## src/rtl/uart_tx_scheduler_if.sv

```systemverilog
// Signal bundle between the UART TX scheduler, its read-side FIFO and the transmitter.
// master is the scheduler's view; slave is the FIFO/transmitter environment's view.
interface uart_tx_scheduler_if #(
    parameter int DATA_WIDTH = 8
);
    logic                  enable_i;
    logic                  clr_req_i;
    logic [DATA_WIDTH-1:0] fifo_data_i;
    logic                  fifo_empty_i;
    logic                  fifo_n_re_o;
    logic                  fifo_n_clr_o;
    logic [DATA_WIDTH-1:0] tx_data_o;
    logic                  tx_start_o;
    logic                  tx_done_i;
    logic                  busy_o;
    logic [15:0]           frame_cnt_o;
    logic                  err_timeout_o;

    modport master (
        input  enable_i, clr_req_i, fifo_data_i, fifo_empty_i, tx_done_i,
        output fifo_n_re_o, fifo_n_clr_o, tx_data_o, tx_start_o, busy_o,
        frame_cnt_o, err_timeout_o
    );

    modport slave (
        output enable_i, clr_req_i, fifo_data_i, fifo_empty_i, tx_done_i,
        input  fifo_n_re_o, fifo_n_clr_o, tx_data_o, tx_start_o, busy_o,
        frame_cnt_o, err_timeout_o
    );
endinterface

```

## src/rtl/uart_tx_scheduler.sv

```systemverilog
// Pulls bytes from a registered-output FIFO and hands them to a UART transmitter,
// with an inter-frame gap, a transmitter watchdog and a flush/abort path.
module uart_tx_scheduler #(
    parameter int DATA_WIDTH     = 8,
    parameter int GAP_CYCLES     = 16,
    parameter int TIMEOUT_CYCLES = 4096
) (
    input  logic                    clk,
    input  logic                    rst,
    uart_tx_scheduler_if.master     bus
);
    typedef enum logic [2:0] {
        ST_IDLE      = 3'd0,
        ST_READ      = 3'd1,
        ST_WAIT_DATA = 3'd2,
        ST_LOAD      = 3'd3,
        ST_WAIT_TX   = 3'd4,
        ST_GAP       = 3'd5,
        ST_CLEAR     = 3'd6
    } state_t;

    // Counters hold "cycles remaining minus one" so the terminal test is a compare to a constant.
    localparam logic [15:0] GAP_LOAD     = 16'(GAP_CYCLES - 1);
    localparam logic [15:0] TIMEOUT_LAST = 16'(TIMEOUT_CYCLES - 1);

    state_t                state_r;
    logic [15:0]           wdog_r;
    logic [15:0]           gap_cnt_r;
    logic [15:0]           frame_cnt_r;
    logic                  err_timeout_r;
    logic [DATA_WIDTH-1:0] tx_data_r;

    // Scheduler FSM with its watchdog, gap counter, data and status registers.
    always_ff @(posedge clk) begin
        if (!rst) begin
            state_r       <= ST_IDLE;
            wdog_r        <= 16'd0;
            gap_cnt_r     <= 16'd0;
            frame_cnt_r   <= 16'd0;
            err_timeout_r <= 1'b0;
            tx_data_r     <= '0;
        end else if (bus.clr_req_i && (state_r != ST_CLEAR)) begin
            state_r <= ST_CLEAR;
        end else begin
            case (state_r)
                ST_IDLE: begin
                    if (bus.enable_i && !bus.fifo_empty_i) begin
                        state_r <= ST_READ;
                    end
                end
                ST_READ: begin
                    state_r <= ST_WAIT_DATA;
                end
                ST_WAIT_DATA: begin
                    tx_data_r <= bus.fifo_data_i;
                    state_r   <= ST_LOAD;
                end
                ST_LOAD: begin
                    wdog_r  <= 16'd0;
                    state_r <= ST_WAIT_TX;
                end
                ST_WAIT_TX: begin
                    // A done pulse in the same cycle as the timeout wins.
                    if (bus.tx_done_i) begin
                        frame_cnt_r <= frame_cnt_r + 16'd1;
                        gap_cnt_r   <= GAP_LOAD;
                        state_r     <= ST_GAP;
                    end else if (wdog_r == TIMEOUT_LAST) begin
                        err_timeout_r <= 1'b1;
                        gap_cnt_r     <= GAP_LOAD;
                        state_r       <= ST_GAP;
                    end else begin
                        wdog_r <= wdog_r + 16'd1;
                    end
                end
                ST_GAP: begin
                    if (gap_cnt_r == 16'd0) begin
                        state_r <= ST_IDLE;
                    end else begin
                        gap_cnt_r <= gap_cnt_r - 16'd1;
                    end
                end
                ST_CLEAR: begin
                    err_timeout_r <= 1'b0;
                    state_r       <= ST_IDLE;
                end
                default: begin
                    state_r <= ST_IDLE;
                end
            endcase
        end
    end

    assign bus.fifo_n_re_o   = (state_r != ST_READ);
    assign bus.fifo_n_clr_o  = (state_r != ST_CLEAR);
    assign bus.tx_start_o    = (state_r == ST_LOAD);
    assign bus.busy_o        = (state_r != ST_IDLE);
    assign bus.tx_data_o     = tx_data_r;
    assign bus.frame_cnt_o   = frame_cnt_r;
    assign bus.err_timeout_o = err_timeout_r;
endmodule

```

## src/flat_wrapper.sv

```systemverilog
// flat-port wrapper written by rule: the top's interface ports become plain ports
module uart_tx_scheduler_flat 
#(
    parameter int DATA_WIDTH     = 8,
    parameter int GAP_CYCLES     = 16,
    parameter int TIMEOUT_CYCLES = 4096
)
  (clk, rst, bus_enable_i, bus_clr_req_i, bus_fifo_data_i, bus_fifo_empty_i, bus_tx_done_i, bus_fifo_n_re_o, bus_fifo_n_clr_o, bus_tx_data_o, bus_tx_start_o, bus_busy_o, bus_frame_cnt_o, bus_err_timeout_o);
  uart_tx_scheduler_if #(.DATA_WIDTH(DATA_WIDTH)) bus_i ();
  input  logic clk;
  input  logic rst;
  input wire logic [$bits(bus_i.enable_i)-1:0] bus_enable_i;
  input wire logic [$bits(bus_i.clr_req_i)-1:0] bus_clr_req_i;
  input wire logic [$bits(bus_i.fifo_data_i)-1:0] bus_fifo_data_i;
  input wire logic [$bits(bus_i.fifo_empty_i)-1:0] bus_fifo_empty_i;
  input wire logic [$bits(bus_i.tx_done_i)-1:0] bus_tx_done_i;
  output wire logic [$bits(bus_i.fifo_n_re_o)-1:0] bus_fifo_n_re_o;
  output wire logic [$bits(bus_i.fifo_n_clr_o)-1:0] bus_fifo_n_clr_o;
  output wire logic [$bits(bus_i.tx_data_o)-1:0] bus_tx_data_o;
  output wire logic [$bits(bus_i.tx_start_o)-1:0] bus_tx_start_o;
  output wire logic [$bits(bus_i.busy_o)-1:0] bus_busy_o;
  output wire logic [$bits(bus_i.frame_cnt_o)-1:0] bus_frame_cnt_o;
  output wire logic [$bits(bus_i.err_timeout_o)-1:0] bus_err_timeout_o;
  assign bus_i.enable_i = bus_enable_i;
  assign bus_i.clr_req_i = bus_clr_req_i;
  assign bus_i.fifo_data_i = bus_fifo_data_i;
  assign bus_i.fifo_empty_i = bus_fifo_empty_i;
  assign bus_i.tx_done_i = bus_tx_done_i;
  assign bus_fifo_n_re_o = bus_i.fifo_n_re_o;
  assign bus_fifo_n_clr_o = bus_i.fifo_n_clr_o;
  assign bus_tx_data_o = bus_i.tx_data_o;
  assign bus_tx_start_o = bus_i.tx_start_o;
  assign bus_busy_o = bus_i.busy_o;
  assign bus_frame_cnt_o = bus_i.frame_cnt_o;
  assign bus_err_timeout_o = bus_i.err_timeout_o;
  uart_tx_scheduler #(.DATA_WIDTH(DATA_WIDTH), .GAP_CYCLES(GAP_CYCLES), .TIMEOUT_CYCLES(TIMEOUT_CYCLES)) u_core (.clk(clk), .rst(rst), .bus(bus_i));
endmodule
```

## config.mk

```make
export PLATFORM = asap7
export DESIGN_NAME = uart_tx_scheduler_flat
export DESIGN_NICKNAME = d
export VERILOG_FILES = /design/src/rtl/uart_tx_scheduler_if.sv /design/src/rtl/uart_tx_scheduler.sv /design/src/flat_wrapper.sv
export SDC_FILE = /design/constraint.sdc
export NUM_CORES = 1
export LEC_CHECK = 0
export BUFFER_PORTS_ARGS = -buffer_cell BUFx4_ASAP7_75t_R
export CORE_MARGIN = 1
export CORE_UTILIZATION = 55
export CORNER = BC
export CTS_BUF_LIST = BUFx8_ASAP7_75t_R BUFx16f_ASAP7_75t_R
export CTS_CLUSTER_DIAMETER = 30
export DETAILED_ROUTE_END_ITERATION = 12
export HOLD_SLACK_MARGIN = 5.0
export PLACE_DENSITY_LB_ADDON = 0.12
export SLEW_MARGIN = 30
export SYNTH_ARGS = -nofsm -noshare
export SYNTH_HDL_FRONTEND = slang
export SYNTH_SLANG_ARGS = --single-unit
```

## constraint.sdc

```tcl
# times in ps, capacitances in fF
create_clock -name clk -period 350 [get_ports clk]
set_clock_uncertainty 20 [all_clocks]
set_input_delay 35 -clock clk [delete_from_list [all_inputs] [get_ports clk]]
set_output_delay 35 -clock clk [all_outputs]
set_load 0.5 [all_outputs]
```

==> qor.yml, run 1 <==
ctsRootBufferMaster: "BUFx8"
grt_pass1_vias: 3366
drc: 0
synth_most_common_cell: "DFFHQNx1"
slew-limit-headroom: 0.692
critPathCapture: "u_core.wdog_r[10]"
die_w_um: 11.6
ant_nets: 0
cts.path.max_buffers: 2
synth.distinct_cells: 37
whs_ps: 6.52
worstRegToRegCells: 5
syn_area_um2: 51.1
cts_resized: 0
gr-total-overflow: 0
grtUsageTotal: 0.0844
worstMarginPinSlew_ps: 98.5
num_io_pins: 43
critPathLaunchType: "flop"
coreArea_um2: 90.3
period_share: 0.801
yosysWarnings: 1
syn_inst: 407
synth_area_leaders: "DFFHQNx1, AND3x1, INVx1"
rsz0062_at_grt: "no"
crit_type: "reg2reg"
die_height_um: 11.6
setup_viol: 0
cts_setup_buffers: 0
status: "finished clean"
synth_nets: 421
vdd_drop_max_mv: 4.12
maxSlewViolCount: 0
fmax_mhz: 3570
num_rows: 35
finalCriticalPeriod_ps: 280
clk_latency_ps: 40
place_congestion: 0.522
avgSynthCellArea_um2: 0.126
vias: 3711
ys_ff_latch: 60
n_antenna_cell: 0
cpPeakStageDelay_ps: 64
yosysTopAreaCell: "DFFHQNx1"
dieArea_um2: 135
grt_max_degree: 61
synth.yosys.seq_area_share: 0.342
cap_violations: 0
area_delta_synth_final_pct: 14.3
grt_pass1_wl_um: 1530
powerDensity_nw_per_um2: 12400
cp_num_cells: 5
cp-startpoint: "u_core.state_r[1]"
dr.pass1.iters: 4
port_buffers: 42
synth_common_cells: "DFFHQNx1, INVx1, AND3x1, AND2x2, BUFx2"
r2r_start: "u_core.state_r[1]"
arrival_ps: 288
cts_sinks: 60
nets: 455
p_leak_nw: 37.9
cts_tree: "built"
numCtsBuffers: 9
cp-end-kind: "flop"
r2r_end: "u_core.wdog_r[10]"
r2r_slack_ps: 70
start_util: 0.566
postSynth.asyncResetShare: 0
drive_gt1_frac: 0.370
routed_wl_um: 928
hold_class: "in2reg"
post_drt_wl_per_cell_um: 1.80
cp_slowest_cell: "DFFHQNx1"
hold_viol_final: 0
cp_top_family: "simple AND/OR/NAND/NOR gates"
h-tree-depth: 3
synth.top_cell.area_share: 0.342
clk_pin_slew_ps: 12
crit_fanout: 12
path_cells: "INVx1, OR3x1, AO221x1, OR5x1, AOI211x1"
critical_path_buf_inv_count: 1
drtIter0Drc: 94
via_per_inst: 7.19
tns_ps: 0
dp_hpwl_um: 630
hold_buffers: 8
required_ps: 358
fill_cells: 501
synth-main-ff-cell: "DFFHQNx1"
placed cells by master, fill, tap and decap left out, types with 2 or more instances in the layout:
master,synthesis,final
DFFHQNx1,60,60
INVx1,58,59
BUFx4,0,42
AND3x1,30,30
AND2x2,22,22
OA211x2,20,20
OR3x1,19,19
OA21x2,19,19
NAND2x1,18,18
NOR2x1,16,16
AO21x1,13,13
XNOR2x2,12,12
OR4x1,10,10
OA31x2,10,10
OR5x1,9,9
AO32x1,9,9
BUFx8,0,9
AOI21x1,8,8
AND4x1,8,8
BUFx2,21,8
OR2x2,7,7
AND5x1,6,6
AOI221x1,4,4
OAI21x1,3,3
INVx2,1,2
OR3x2,2,2
NOR3x1,2,2
AOI211x1,2,2
AND4x2,2,2
NAND3x1,2,2
INVx3,0,2
BUFx16f,0,2
logic make-up after synthesis:
kind of cell              count (synthesis)  synth area share
buffers and inverters                    87            0.0950
AOI/OAI and AO/OA                        93             0.233
and+or+nand+nor                         154             0.289
DFF                                      60             0.342
xor gates and xnor gates                 13            0.0408
cell type report:
cell class	instances	area (µm²)	area share
inverter	59	2.60	0.0444
clock inverter	5	0.350	0.00599
sequential	60	17.5	0.300
multi-input combinational	260	28.7	0.492
clock buffer	11	2.22	0.0380
tap	70	2.04	0.0350
timing repair buffer	51	4.96	0.0849
report_power, final:
part           leakage [nW]  switching, W  internal [W]  total [W]
clock network          2.25      0.000111      0.000174   0.000285
registers              9.87     0.0000119      0.000273   0.000285
logic                  25.8     0.0000812     0.0000748   0.000156
sequential cells by signal, summed over array words and instances (netlist names):
signal,flops
u_core.wdog_r,16
u_core.bus.frame_cnt_o,16
u_core.bus.err_timeout_o,1
u_core.state_r,3
u_core.bus.tx_data_o,8
u_core.gap_cnt_r,16
stage by stage:
step	cell area, µm²	power [W]	utilization	setup WS [ps]	instances
6_report	58.4	0.000725	0.646	69.7	516
5_1_grt	58.4	0.000742	0.646	64.0	516
4_1_cts	58.4	0.000727	0.646	73.0	516
3_5_place_dp	55.2	0.000445	0.612	77.5	492
3_3_place_gp	55.2	0.000445	0.612	81.3	492
2_1_floorplan	51.1	0.000430	-	119	407
per-layer routing:
metal  track usage  wire, µm  up-vias
M5          0.0269        25        0
M2           0.203       394     1988
M7               0         0        -
M4          0.0198        68       31
M6               0         0        0
M1               -         -     1505
M3           0.163       440      187
worst register-to-register path: cells and delay by family, from the launching register on:
family          cells  stage delay [ps]
simple gates        2               87
compound gates      2               68
flops               1               64
buf+inv             1               30
worst min path at each step:
stage / from / end / slack, ps / cells past startpoint
floorplan: u_core.wdog_r[10] / u_core.wdog_r[10] / 19 / 1
global placement: u_core.wdog_r[10] / u_core.wdog_r[10] / 20 / 1
detailed placement: u_core.wdog_r[10] / u_core.wdog_r[10] / 20 / 1
CTS: bus_clr_req_i / u_core.state_r[1] / 6 / 2
global route: bus_clr_req_i / u_core.state_r[1] / 6 / 2
finish: bus_clr_req_i / u_core.state_r[1] / 7 / 2
(Power assumes the default switching activity.)
==> inputs of run 2 (changes only) <==
Clock period 350 ps to 293 ps, I/O delays scaled along.
==> qor.yml, run 2 (synthesis results as in run 1) <==
place_congestion: 0.517
n_antenna_cell: 0
post_drt_wl_per_cell_um: 1.80
cts_sinks: 60
maxSlewViolCount: 0
switchingPower_w: 0.000236
pwr-share-comb: 0.229
drive_gt1_frac: 0.381
grt_pass1_vias: 3588
via_per_inst: 7.08
p_leak_nw: 38.3
die_height_um: 11.6
vdd_drop_max_mv: 4.24
hold_path_depth: 3
gr-total-overflow: 0
grtUsageTotal: 0.0883
hold_class: "in2reg"
slew-limit-headroom: 0.708
cp_slowest_cell: "AND3x1"
min_from: "bus_fifo_data_i[1]"
fill_cells: 502
cts_setup_buffers: 0
r2r_start: "u_core.wdog_r[0]"
cpPeakStageDelay_ps: 50
coreArea_um2: 90.3
h-tree-depth: 3
vias: 3695
powerDensity_nw_per_um2: 14400
path_cells: "OR3x1, NOR3x1, AND3x1, OA31x2, OA21x2"
p_int_w: 0.000608
nets: 462
num_io_pins: 43
start_util: 0.566
final-seq-area_um2: 17.5
setup_viol: 0
pwr-share-seq: 0.400
drc: 0
hold_end: "u_core.bus.tx_data_o[1]"
cap_violations: 0
cts_tree: "built"
num_rows: 35
rsz0062_at_grt: "no"
clk_latency_ps: 40
tns_ps: 0
cp-end-kind: "flop"
arrival_ps: 259
place_ws_ps: 44.8
grt_max_degree: 32
swShare: 0.280
numCtsBuffers: 9
dp_hpwl_um: 656
status: "finished clean"
crit_type: "reg2reg"
multi_input_area_um2: 28.7
setup_ws_ps: 45.5
worstRegToRegCells: 5
final_cell_mix: "DFFHQNx1, INVx1, BUFx4"
drtIter0Drc: 40
dieArea_um2: 135
hold_viol_final: 0
cts.path.max_buffers: 2
period_share: 0.845
port_buffers: 42
r2r_slack_ps: 45
crit_fanout: 10
cp_top_family: "simple AND/OR/NAND/NOR gates"
dr.pass1.iters: 4
finalCriticalPeriod_ps: 248
critPathLaunchType: "flop"
required_ps: 304
grt_pass1_wl_um: 1600
area_delta_synth_final_pct: 15.0
ctsRootBufferMaster: "BUFx8"
ant_nets: 0
clk_pin_slew_ps: 12
post-route-util: 0.650
fmax_mhz: 4040
total_power_w: 0.000845
whs_ps: 7.18
pwr-share-clk: 0.371
die_w_um: 11.6
critical_path_buf_inv_count: 0
routed_wl_um: 942
r2r_end: "u_core.wdog_r[6]"
worstMarginPinSlew_ps: 93.3
final_common_cell: "DFFHQNx1"
## run 2: cell count changes in the layout (fill, tap and decap cells not counted)
cell | before | now
BUFx3 | 1 | 6
BUFx2 | 8 | 10
INVx2 | 2 | 4
BUFx16f | 2 | 1
BUFx8 | 9 | 10
INVx1 | 59 | 58
INVx3 | 2 | 1
INVx5 | 1 | 0
## run 2: worst max path at each step
stage | start | to | slack (ps) | cells after the start
4_1_cts | u_core.wdog_r[0] | u_core.wdog_r[6] | 48 | 5
3_5_place_dp | u_core.wdog_r[0] | u_core.wdog_r[6] | 45 | 5
3_3_place_gp | u_core.wdog_r[0] | u_core.wdog_r[1] | 46 | 5
6_report | u_core.wdog_r[0] | u_core.wdog_r[6] | 45 | 5
2_1_floorplan | u_core.gap_cnt_r[1] | u_core.gap_cnt_r[12] | 62 | 6
5_1_grt | u_core.wdog_r[0] | u_core.wdog_r[6] | 42 | 5
## run 2: final cells by class
cell class,count,area share
timing repair buffer,58,0.0943
tap,70,0.0348
inverter,59,0.0442
clock buffer,11,0.0353
multi-input combinational,260,0.489
sequential,60,0.298
clock inverter,4,0.00422
## run 2: metal layers
metal | up-vias | track usage | wire [µm] | share of wire
M7 | - | 0 | 0 | 0
M6 | 0 | 0 | 0 | 0
M5 | 0 | 0.0272 | 27 | 0.029
M4 | 28 | 0.0183 | 54 | 0.057
M3 | 172 | 0.178 | 460 | 0.49
M2 | 1977 | 0.206 | 399 | 0.42
M1 | 1518 | - | - | -
## run 2: power by group through the flow
stage / clock network (W) / logic, W / registers (W)
floorplan: 0 / 0.000171 / 0.000343
global placement: 0 / 0.000189 / 0.000347
detailed placement: 0 / 0.000190 / 0.000347
CTS: 0.000316 / 0.000193 / 0.000338
global route: 0.000326 / 0.000202 / 0.000338
finish: 0.000313 / 0.000193 / 0.000338
## run 2: what timing repair did
| action | CTS | global route |
|---|---|---|
| hold buffers | 10 | 0 |
| endpoints found under the hold margin | 12 | 0 |
| resized for setup | 0 | 0 |
## run 2: through the flow
step	std cells	area, µm²
after floorplan	407	51.1
after global placement	497	55.7
after detailed placement	497	55.7
after CTS	522	58.7
after global routing	522	58.7
final	522	58.7
## run 2: worst register-to-register path, delay by kind of cell (launching register included)
family          cells  stage delay, ps
simple gates        3             121
compound gates      2              53
flops               1              46
==> inputs of run 3 (changes only) <==
Settings changed: CORE_UTILIZATION 55 to 53.
Clock period 293 ps to 205 ps, I/O delays scaled along.
==> qor.yml, run 3 (synthesis results as in run 1) <==
status: "finished with violations"
violations: "setup timing"
routed_wl_um: 1090
ant_nets: 0
p_int_w: 0.000959
cp_top_family: "simple AND/OR/NAND/NOR gates"
dp.cells: 572
swShare: 0.277
powerDensity_nw_per_um2: 19000
via_per_inst: 6.88
cts_tree: "built"
h-tree-depth: 3
ctsRootBufferMaster: "BUFx8"
maxSlewViolCount: 0
grt_pass1_wl_um: 1760
nets: 563
num_io_pins: 43
dr.pass1.iters: 4
fin_cells: 625
gr-total-overflow: 0
arrival_ps: 231
vdd_drop_max_mv: 8.24
cp_slowest_cell: "OR5x1"
critical_path_buf_inv_count: 0
clk_pin_slew_ps: 11
required_ps: 221
grt_pass1_vias: 3996
whs_ps: 8.97
die_height_um: 11.8
multi_input_area_um2: 30.3
fmax_mhz: 4650
m2Wirelength_um: 428
pwr-share-clk: 0.330
area_delta_synth_final_pct: 36.5
drc: 0
switchingPower_w: 0.000367
tns_ps: -155
cpPeakStageDelay_ps: 41
path_cells: "OR5x1, OR3x2, AO22x2, OR4x1, OA211x2"
start_util: 0.538
cts_sinks: 60
vias: 4302
final_cell_mix: "BUFx3, DFFHQNx1, INVx1"
period_share: 1.05
hold_viol_final: 0
final-seq-area_um2: 17.5
clk_latency_ps: 40
crit_fanout: 6
place_ws_ps: -18.5
total_power_w: 0.00133
dieArea_um2: 140
cp-end-kind: "flop"
drive_gt1_frac: 0.524
critPathLaunchType: "flop"
dp_hpwl_um: 737
p_leak_nw: 52.3
worstMarginPinSlew_ps: 95.4
finalCriticalPeriod_ps: 215
grtUsageTotal: 0.0957
num_rows: 36
final_common_cell: "BUFx3"
numCtsBuffers: 9
coreArea_um2: 95.0
wl_m3_um: 554
n_antenna_cell: 0
rsz0062_at_grt: "yes"
cap_violations: 0
setup_viol: 32
drtIter0Drc: 108
die_w_um: 11.8
place_congestion: 0.523
slew-limit-headroom: 0.702
cts.path.max_buffers: 2
port_buffers: 42
fill_cells: 457
wl_m4_um: 89
post_drt_wl_per_cell_um: 1.75
grt_max_degree: 33
hold_class: "in2reg"
crit_type: "reg2reg"
pwr-share-seq: 0.361
pwr-share-comb: 0.309
setup_ws_ps: -10.1
## run 3: per-layer routing
layer  share of wire  GRT usage  vias up
M1                 -          -     1727
M7                 0          0        -
M2              0.39      0.217     2321
M4             0.081     0.0282       39
M6                 0          0        0
M3              0.51      0.197      215
M5             0.020     0.0244        0
## run 3: worst register-to-register path, stage by stage (launching register included)
cell      delay [ps]
DFFHQNx1          37
OR5x1             41
OR3x2             32
AO22x2            28
OR4x1             28
OA211x2           25
## run 3: final timing paths
path,start,to,slack [ps],cells past startpoint
worst max-delay path,u_core.wdog_r[10],u_core.gap_cnt_r[3],-10,5
worst max register to register,u_core.wdog_r[10],u_core.gap_cnt_r[3],-10,5
worst min-delay path,rst,u_core.wdog_r[3],9,3
worst min register to register,u_core.gap_cnt_r[10],u_core.gap_cnt_r[10],27,1
## run 3: power groups by stage
stage | Combinational (W) | Sequential, W | Clock [W]
floorplan | 0.000255 | 0.000491 | 0
global placement | 0.000334 | 0.000490 | 0
detailed placement | 0.000336 | 0.000490 | 0
CTS | 0.000377 | 0.000477 | 0.000440
global route | 0.000423 | 0.000479 | 0.000454
finish | 0.000409 | 0.000478 | 0.000438
## run 3: metrics by stage
step,util,instance area [µm²]
after floorplan,-,52.0
after global placement,0.663,63.0
after detailed placement,0.663,63.0
after CTS,0.716,68.1
after global routing,0.734,69.7
final,0.734,69.7
## run 3: cell type report
cell class | count | area share
clock buffers | 12 | 0.0301
clock inverters | 3 | 0.00230
inverters | 59 | 0.0385
multi-input cells | 262 | 0.434
flip-flops and latches | 60 | 0.251
well taps | 72 | 0.0301
repair buffers | 157 | 0.214
## run 3: what timing repair did
| item | 4_1_cts | 5_1_grt |
|---|---|---|
| setup endpoints to repair | 40 | 44 |
| endpoints found under the hold margin | 23 | 0 |
| setup buffers | 9 | 7 |
| gates resized for setup | 14 | 22 |
| cloned | 1 | 3 |
| pin swaps | 25 | 32 |
| hold buffers | 18 | 0 |
